File: src/rtl/vit_pkg.sv
// Trellis parameters and parity helper shared by the convolutional encoder and
// the Viterbi decoder, so both ends of the link agree on the code.
package vit_pkg;

    localparam int K = 4;
    localparam logic [K-1:0] G0 = 4'b1111;
    localparam logic [K-1:0] G1 = 4'b1101;
    localparam int TCW = (K > 2) ? $clog2(K - 1) : 1;

    typedef enum logic [1:0] {
        IDLE = 2'd0,
        DATA = 2'd1,
        TAIL = 2'd2
    } enc_state_t;

    // Window is {newest bit, sr}; bit 0 of the result is the G0 parity.
    function automatic logic [1:0] conv_pair(logic [K-1:0] w);
        return {^(w & G1), ^(w & G0)};
    endfunction

endpackage

File: src/rtl/conv_enc_r12.sv
// Rate-1/2 convolutional encoder with zero-tail termination and a single
// output register on a valid/ready stream.
//
// state | meaning
// IDLE  | no frame open, sr == 0, waiting for the first info bit
// DATA  | frame open, encoding accepted info bits
// TAIL  | input closed, flushing K-1 zero bits back to state 0
module conv_enc_r12
    import vit_pkg::*;
(
    input  logic       clk,
    input  logic       rst_n,
    input  logic       in_valid,
    output logic       in_ready,
    input  logic       in_bit,
    input  logic       in_last,
    output logic       out_valid,
    input  logic       out_ready,
    output logic [1:0] out_pair,
    output logic       out_last,
    output logic       busy
);

    enc_state_t     state;
    logic [K-2:0]   sr;
    logic [TCW-1:0] tail_cnt;
    logic           load;
    logic           accept;
    logic           tail_done;
    logic [K-1:0]   w;

    assign load      = !out_valid || out_ready;
    // rst_n gating keeps in_ready low while reset is held.
    assign in_ready  = rst_n && load && (state != TAIL);
    assign accept    = in_valid && in_ready;
    assign tail_done = (tail_cnt == TCW'(K - 2));
    assign w         = (state == TAIL) ? {1'b0, sr} : {in_bit, sr};
    assign busy      = (state != IDLE);

    always_ff @(posedge clk or negedge rst_n) begin
        if (!rst_n) begin
            state     <= IDLE;
            sr        <= '0;
            tail_cnt  <= '0;
            out_valid <= 1'b0;
            out_pair  <= 2'b00;
            out_last  <= 1'b0;
        end else if (load) begin
            if (state == TAIL) begin
                out_valid <= 1'b1;
                out_pair  <= conv_pair(w);
                out_last  <= tail_done;
                sr        <= w[K-1:1];
                if (tail_done) begin
                    state    <= IDLE;
                    tail_cnt <= '0;
                end else begin
                    tail_cnt <= tail_cnt + TCW'(1);
                end
            end else if (accept) begin
                out_valid <= 1'b1;
                out_pair  <= conv_pair(w);
                out_last  <= 1'b0;
                sr        <= w[K-1:1];
                tail_cnt  <= '0;
                state     <= in_last ? TAIL : DATA;
            end else begin
                out_valid <= 1'b0;
            end
        end
    end

endmodule

File: config.mk
export PLATFORM = asap7
export DESIGN_NAME = conv_enc_r12
export DESIGN_NICKNAME = d
export VERILOG_FILES = /design/src/rtl/vit_pkg.sv /design/src/rtl/conv_enc_r12.sv
export SDC_FILE = /design/constraint.sdc
export NUM_CORES = 1
export LEC_CHECK = 0
export BUFFER_PORTS_ARGS = -buffer_cell BUFx2_ASAP7_75t_R
export CAP_MARGIN = 20
export CORE_AREA = 1 1 5.1 5.3
export CORNER = TC
export DETAILED_ROUTE_END_ITERATION = 8
export DIE_AREA = 0 0 6.1 6.3
export MAX_ROUTING_LAYER = M5
export PLACE_DENSITY = 0.86
export SLEW_MARGIN = 20
export SYNTH_ARGS = -nofsm -noshare
export SYNTH_HDL_FRONTEND = slang
export SYNTH_SLANG_ARGS = --single-unit
export TNS_END_PERCENT = 5
File: constraint.sdc
# times in ps, capacitances in fF
create_clock -name clk -period 310 [get_ports clk]
set_input_delay 62 -clock clk [delete_from_list [all_inputs] [get_ports clk]]
set_output_delay 62 -clock clk [all_outputs]
set_load 1 [all_outputs]
# Word level (Yosys, flattened, before mapping)
# Cells that the tools add are included.
[classes]
n_addsub = 1
eq_ne = 4
n_mux = 16
reduce_logical = 11
[op_table]
columns = ["op", "n"]
rows = [
  ["two-way mux 2 bit", 9],
  ["parity 4 bit", 2],
  ["two-way mux 3 bit", 2],
  ["== test 2 bit, second input constant", 2],
  ["two-way mux 1 bit", 4],
  ["two-way mux 4 bit", 1],
  ["!= test 2 bit, second input constant", 2],
  ["nonzero test 2 bit", 2],
  ["logical AND 1 bit", 3],
  ["AND reduction 3 bit", 1],
  ["adder 2 x 1 -> 2 bit, second input constant", 1],
  ["AND reduction 2 bit", 1],
  ["logical NOT 1 bit", 1],
  ["logical OR 1 bit", 1],
]
[word_totals]
regBits = 11
output_inout_bits = 6

# Depth between registers and ports, before layout
# Gate-level depths: netlist of run 1.
[logic_depth]
depth_word = 7
ltp_mapped = 5

# Worst setup path before layout of run 1
# No wires, ideal clock.
[synth_path]
kind = "flip-flop to flip-flop"
from = "register sr[2]"
to = "register out_pair[0]"
setup_time_ps = 26.3
arrival_time_ps = 175.7
setup_slack_ps = 108.0
path_stages_with_launch = 5
n_path_buf = 0
period_less_slack_ps = 202.0
path_cell_list = "DFFASRHQNx1 XOR2x2 XNOR2x2 XNOR2x1 OAI21x1"
[synth_between]
elab_chain_cells = 4
[synth_rtl]
columns = ["element", "line", "rtl"]
rows = [
  ["start: declaration", "conv_enc_r12.sv:25", "logic [K-2:0] sr;"],
  ["start signal: assignment", "conv_enc_r12.sv:53", "sr <= w[K-1:1];"],
  ["start signal: assignment", "conv_enc_r12.sv:64", "sr <= w[K-1:1];"],
  ["two-way mux 4 bit (*)", "conv_enc_r12.sv:37", "assign w = (state == TAIL) ? {1'b0, sr} : {in_bit, sr};"],
  ["parity 4 bit (*)", "vit_pkg.sv:18", "return {^(w & G1), ^(w & G0)};"],
  ["two-way mux 2 bit", "conv_enc_r12.sv:60", "end else if (accept) begin"],
  ["two-way mux 2 bit (*)", "conv_enc_r12.sv:49", "if (state == TAIL) begin"],
  ["end signal: assignment", "conv_enc_r12.sv:51", "out_pair <= conv_pair(w);"],
  ["end signal: assignment", "conv_enc_r12.sv:62", "out_pair <= conv_pair(w);"],
  ["end: declaration", "conv_enc_r12.sv:19", "output logic [1:0] out_pair,"],
]
# Every way passes the cells marked *; elsewhere a longest branch is shown, timed or not. The select of a mux whose other input is x is not followed.
# A chain may end at the register's enable or synchronous reset.

# Final worst setup path of run 1
[layout_path]
from = "register state[0]"
to = "output in_ready"
[layout_between]
elab_chain_cells = 2
[layout_rtl]
columns = ["element", "line", "rtl"]
rows = [
  ["start: declaration", "conv_enc_r12.sv:24", "enc_state_t state;"],
  ["start signal: assignment", "conv_enc_r12.sv:66", "state <= in_last ? TAIL : DATA;"],
  ["!= test 2 bit", "conv_enc_r12.sv:34", "assign in_ready = rst_n && load && (state != TAIL);"],
  ["logical AND 1 bit", "conv_enc_r12.sv:34", ""],
  ["end: declaration", "conv_enc_r12.sv:14", "output logic in_ready,"],
]
# No other way between the ends.

==> out/results.tsv, run 1 <==
stage	metric	value	unit
outcome	status	finished clean	
global_route	first-pass GRT wire length	262	um
setup_path	Crit Path Max Fanout	8	
finish	share of cells above drive strength 1	35.7	%
power	Pwr Density	18900	mW/mm^2
floorplanning	Ports	12	
sta	Slew @ Worst Pin	70.5	ps
sta	period utilization	88.5	%
finish	Layout Cells excl Fill	114	
finish	multi-input logic area	4.10	sq um
synthesis	library cells used by synthesis	24	
synthesis	yosys warns	1	
sta	Slew headroom	78.0	%
route	initial DRC count	17	
route	drc violations	0	
floorplanning	core area	16.4	sq um
finish	Layout area overhead	21.7	%
finish	register area	4.17	sq um
synthesis	ys flop type	DFFASRHQNx1	
clock_tree	Max H-tree Level	1	
setup_path	Arrival @ worst endpoint	212	ps
route	M3 Routed Length	78	um
sta	Clock Skew	2.20	ps
setup_path	Critical-path top delay cell	DFFASRHQNx1	
synthesis	ys async rst share	100	%
floorplanning	Die Wd	6.10	um
setup_path	crit path capture type	output port	
worst_hold_path	min-delay worst type	primary input to async pin	
place	post-detail-place hpwl	118	um
clock_tree	setup bufs post-CTS	0	
power	Pleak	0.00724	uW
clock_tree	CTS Buffer Depth	2	
sta	Final Hold Violating Endpoints	0	
clock_tree	CTS tree	built	
synthesis	register bit total from synthesis	11	
sta	pins over their slew limit	0	
sta	final worst-path setup slack	35.8	ps
clock_tree	CTS buffer count	3	
route	Post-DRT Antenna Nets	0	
route	Pre-antenna DRT Iters	2	
floorplanning	DIE AREA	38.4	sq um
sta	setup tns final	0	ps
finish	fillers	87	
synthesis	mean post-synth cell area	0.151	sq um
place	Final GP Congestion	0.530	
clock_tree	clock latency on the worst-skew pair	40	ps
route	final WL	154	um
floorplanning	chip height	6.30	um
setup_path	required time of the worst setup path	248	ps
clock_tree	clk slew on worst S/H paths	20	ps
power	Max IR drop VDD	4.26	mV
route	routed vias	621	
finish	fin nets	91	
clock_tree	hold_buf cts	0	
sta	Final min period	274	ps
sta	Final Setup Violations	0	
clock_tree	Root Buffer	BUFx2	
place	Placed Cells	110	
global_route	gr usage total	7.12	%
setup_path	crit-path cells	NAND2x1 -> AND3x1 -> BUFx2	
floorplanning	starting density of the core	56.1	%
place	I/O Buffers	11	
setup_path	CP peak stage delay	87	ps
global_route	largest net degree at the start of global routing	17	
global_route	GRT overflow	0	
sta	Max Clk Rate	3.65	GHz
route	Via density	5.45	
finish	antenna cells	0	
sta	hold_ws	20.7	ps
route	routed length per placed instance	1.35	um
finish	final core utilization	68.3	%
global_route	vias in the first global route	618	
sta	unrepaired setup endpoints after global routing	no	
route	M4 WL post-DR	14	um
place	pre-CTS setup slack	81.9	ps
clock_tree	Clock Sinks	11	
floorplanning	row cnt	15	
route	WL M2	57	um
synthesis	post-synthesis sequential area ratio	45.3	%
setup_path	Worst Setup Start Kind	flop	
synthesis	mapped cell area	9.20	sq um
synthesis	post-synthesis cell count	61	
clock_tree	Post-CTS Resized	0	
setup_path	Crit Path Category	flop to output port	
job	max cap viols	0	
[critical path, delay by kind of cell, from the launching register on]
| family | cells | cell delay, ps |
|---|---|---|
| DFF | 1 | 87 |
| and+or+nand+nor | 2 | 64 |
| buffers and inverters | 1 | 20 |
[logic make-up (layout without fill, tap and decap cells)]
| kind of cell | after synthesis | in the layout | share of synthesized area [%] |
|---|---|---|---|
| xor+xnor | 4 | 4 | 7.29 |
| buf+inv | 12 | 25 | 9.67 |
| flops | 11 | 11 | 45.3 |
| other cells | 1 | 11 | 0.475 |
| compound gates | 19 | 19 | 22.2 |
| simple gates | 14 | 14 | 15.1 |
[layout by cell type (no fill, tap or decap), types with 2 or more instances in the layout]
cell / Yosys / layout
OAI21x1: 2 / 2
XNOR2x1: 2 / 2
AO21x2: 3 / 3
INVx1: 9 / 9
AOI21x1: 2 / 2
NOR2x1: 2 / 2
BUFx2: 0 / 15
NAND2x1: 3 / 3
OA21x2: 4 / 4
DFFASRHQNx1: 11 / 11
AND5x1: 3 / 3
TIEHIx1: 1 / 11
AO21x1: 5 / 5
AND3x1: 3 / 3
[registers in the layout, indices dropped and copies added, names as in the netlist]
| name | cells |
|---|---|
| out_last | 1 |
| tail_cnt | 2 |
| sr | 3 |
| out_pair | 2 |
| out_valid | 1 |
| state | 2 |
[routing by layer]
metal / GRT usage [%] / up-vias / part of all wire, %
M1: - / 238 / -
M2: 11.6 / 342 / 37
M3: 10.5 / 32 / 51
M4: 2.64 / 9 / 9.1
M5: 2.18 / 0 / 2.6
M6: - / 0 / 0
M7: - / - / 0
[layout make-up]
| type | instances | share of cell area [%] |
|---|---|---|
| Tap cell | 30 | 7.81 |
| Multi-Input combinational cell | 37 | 36.6 |
| Inverter | 10 | 4.30 |
| Clock buffer | 4 | 2.60 |
| Sequential cell | 11 | 37.2 |
| Tie cell | 11 | 4.30 |
| Timing Repair Buffer | 11 | 7.16 |
[power breakdown]
part	leakage, uW	switching [uW]	internal [uW]	total, uW
clock	0.000273	13.5	13.0	26.6
sequential	0.00192	15.6	64.4	80.1
combinational	0.00505	48.4	56.5	105
[synthesized netlist by cell type (all sizes together) (2+ instances only)]
| cell | n | area (sq um) |
|---|---|---|
| INV | 10 | 0.481 |
| NAND2 | 4 | 0.408 |
| XNOR2 | 3 | 0.510 |
| AND3 | 3 | 0.262 |
| OA21 | 4 | 0.408 |
| AO21 | 8 | 0.744 |
| AND5 | 3 | 0.350 |
| DFFASRHQN | 11 | 4.17 |
| BUF | 2 | 0.408 |
| OAI21 | 2 | 0.233 |
| NOR2 | 2 | 0.175 |
| AOI21 | 2 | 0.233 |
[final timing paths]
check | end | slack, ps | cells after the start | start
setup / recovery | in_ready | 36 | 3 | state[0]
hold / removal | out_pair[0] | 21 | 1 | rst_n
setup reg to reg | sr[2] | 92 | 4 | state[1]
hold reg to reg | sr[0] | 60 | 1 | sr[0]
max in group asynchronous | tail_cnt[1] | 268 | 1 | rst_n
min in group clk | out_valid | 52 | 2 | in_valid
[per-stage QoR]
stage | power [uW] | instance area, sq um
2_1_floorplan | 170 | 9.64
3_3_place_gp | 183 | 10.9
3_5_place_dp | 186 | 10.9
4_1_cts | 212 | 11.2
5_1_grt | 220 | 11.2
6_report | 212 | 11.2
Power figures use the tool's default switching activity.
==> run 2, diff against run 1 <==
- ABC_AREA: not set -> 1
- CORE_AREA: 1 1 5.1 5.3 -> not set
- CORE_MARGIN: not set -> 1
- CORE_UTILIZATION: not set -> 59
- DIE_AREA: 0 0 6.1 6.3 -> not set
- PLACE_DENSITY: 0.86 -> 0.88
==> out/results.tsv, run 2 <==
stage	metric	value	unit
clock_tree	CTS Buffer Depth	2	
job	max cap viols	0	
route	Post-DRT Antenna Nets	0	
sta	Final Hold Violating Endpoints	0	
sta	Max Clk Rate	3.63	GHz
power	Int Pwr	147	uW
clock_tree	Max H-tree Level	1	
setup_path	Most common cell on crit path	INVx4	
finish	Layout area overhead	23.1	%
power	Pleak	0.00746	uW
power	Pwr Density	21800	mW/mm^2
clock_tree	clk slew on worst S/H paths	21	ps
global_route	vias in the first global route	661	
synthesis	ys async rst share	100	%
power	switching share of power	46.3	%
floorplanning	chip height	6.15	um
setup_path	Crit Path Max Fanout	5	
synthesis	yosys warns	1	
route	drc violations	0	
setup_path	Arrival @ worst endpoint	213	ps
setup_path	WP buf/inv	3	
route	M4 WL post-DR	12	um
route	routed length per placed instance	1.18	um
setup_path	crit path capture type	output port	
setup_path	Crit Path Category	flop to output port	
outcome	status	finished clean	
synthesis	Synth top area share	41.0	%
sta	setup tns final	0	ps
floorplanning	DIE AREA	37.9	sq um
global_route	first-pass GRT wire length	268	um
sta	Final min period	275	ps
finish	Layout Cells excl Fill	132	
global_route	gr usage total	7.85	%
route	final WL	156	um
setup_path	CP peak stage delay	81	ps
floorplanning	core area	16.6	sq um
synthesis	library cells used by synthesis	18	
clock_tree	Root Buffer	BUFx2	
worst_hold_path	min-delay worst type	primary input to async pin	
synthesis	mean post-synth cell area	0.132	sq um
setup_path	CP delay by family, top	flip-flops	
route	Pre-antenna DRT Iters	2	
power	Comb power frac	55.6	%
power	Net Sw Power	127	uW
clock_tree	CTS buffer count	3	
sta	final worst-path setup slack	34.7	ps
setup_path	Critical-path top delay cell	DFFASRHQNx1	
finish	most frequent cells in the layout	15 x BUFx2, 13 x INVx1, 13 x NAND2x1	
floorplanning	Ports	12	
synthesis	dominant cell type by area after synthesis	DFFASRHQNx1	
floorplanning	row cnt	15	
synthesis	commonest cells in the netlist	13 x INVx1, 13 x NAND2x1, 11 x DFFASRHQNx1, 11 x OAI21x1	
sta	Slew @ Worst Pin	130	ps
synthesis	mapped cell area	10.2	sq um
finish	fin nets	109	
synthesis	post-synthesis sequential area ratio	41.0	%
place	Placed Cells	128	
place	Final GP Congestion	0.528	
place	pre-CTS setup slack	47.1	ps
sta	pins over their slew limit	0	
global_route	largest net degree at the start of global routing	16	
global_route	GRT overflow	0	
floorplanning	starting density of the core	61.2	%
setup_path	crit-path cells	INVx4 -> NAND2x2 -> INVx4 -> NOR2x1 -> BUFx2	
finish	final core utilization	75.4	%
finish	max reg flops	3	
route	WL M2	54	um
finish	share of cells above drive strength 1	27.5	%
power	sequential share of power	34.5	%
finish	commonest non-fill, non-tap cell in the layout	BUFx2	
finish	antenna cells	0	
route	routed vias	707	
clock_tree	Clock Sinks	11	
finish	Most flops, register	sr	
route	initial DRC count	6	
synthesis	Synth area leaders	DFFASRHQNx1 41%, OAI21x1 13%, NAND2x1 11%, AOI21x1 6.9%, INVx1 5.6%	
power	clock share of power	9.9	%
setup_path	required time of the worst setup path	248	ps
sta	unrepaired setup endpoints after global routing	no	
clock_tree	setup bufs post-CTS	0	
sta	period utilization	88.8	%
sta	Clock Skew	2.20	ps
clock_tree	Post-CTS Resized	0	
sta	Slew headroom	59.4	%
setup_path	Worst Setup Start Kind	flop	
route	M3 Routed Length	79	um
synthesis	post-synthesis cell count	77	
clock_tree	CTS tree	built	
synthesis	ys flop type	DFFASRHQNx1	
floorplanning	Die Wd	6.15	um
power	Max IR drop VDD	6.34	mV
clock_tree	hold_buf cts	0	
place	I/O Buffers	11	
sta	Final Setup Violations	0	
synthesis	register bit total from synthesis	11	
clock_tree	clock latency on the worst-skew pair	40	ps
place	post-detail-place hpwl	133	um
route	Via density	5.36	
## run 2: changes by cell type after synthesis, moves of 4 or more
cell and delta:
NAND2x1 +10, OAI21x1 +9, AOI21x1 +4, INVx1 +4, NOR2x1 +4
## run 2: power groups by stage
stage	Clock (uW)	Sequential, uW	Combinational (uW)
global route	28.3	96.2	161
detailed placement	0	96.0	152
finish	27.1	94.5	152
CTS	27.2	94.7	153
floorplan	0	93.4	132
global placement	0	95.3	150
## run 2: cell type report
cell class | instances | area [sq um]
Clock buffer | 4 | 0.292
Tap cell | 30 | 0.875
Timing Repair Buffer | 12 | 0.889
Fill cell | 86 | 4.10
Sequential cell | 11 | 4.17
Inverter | 16 | 0.802
Tie cell | 11 | 0.481
Multi-Input combinational cell | 48 | 5.02
## run 2: path summary, 6_finish.rpt
| check | slack [ps] | startpoint | to | cells after the start |
|---|---|---|---|---|
| setup / recovery | 35 | state[1] | in_ready | 5 |
| hold / removal | 33 | rst_n | out_last | 2 |
| setup reg to reg | 45 | state[0] | sr[2] | 4 |
| hold reg to reg | 64 | sr[1] | sr[0] | 1 |
| max in group asynchronous | 260 | rst_n | sr[0] | 2 |
| min in group clk | 46 | in_last | state[1] | 3 |
## run 2: kinds of logic (layout without fill, tap and decap cells)
logic type | count (synthesis) | after routing | synth area share, %
AOI/OAI and AO/OA | 23 | 23 | 25.2
and+or+nand+nor | 24 | 24 | 22.5
DFF | 11 | 11 | 41.0
other | 1 | 11 | 0.430
xor gates and xnor gates | 1 | 1 | 1.58
buffers and inverters | 17 | 32 | 9.31
## run 2: layer usage
layer | track usage [%] | share of wire, %
M7 | - | 0
M6 | - | 0
M5 | 3.16 | 6.4
M4 | 2.60 | 7.7
M3 | 12.2 | 51
M2 | 11.6 | 35
## run 2: worst register-to-register path, stage delays in order, from the launching register on
cell	delay [ps]
DFFASRHQNx1	85
NAND2x2	37
INVx4	17
OAI21x1	65
OA21x2	45
## run 2: through the flow
stage | hold slack [ps] | power, uW | instance area (sq um)
floorplan | 40.8 | 226 | 10.6
global placement | 64.8 | 245 | 12.2
detailed placement | 65.8 | 248 | 12.2
CTS | 33.0 | 275 | 12.5
global route | 32.0 | 285 | 12.5
finish | 33.0 | 274 | 12.5
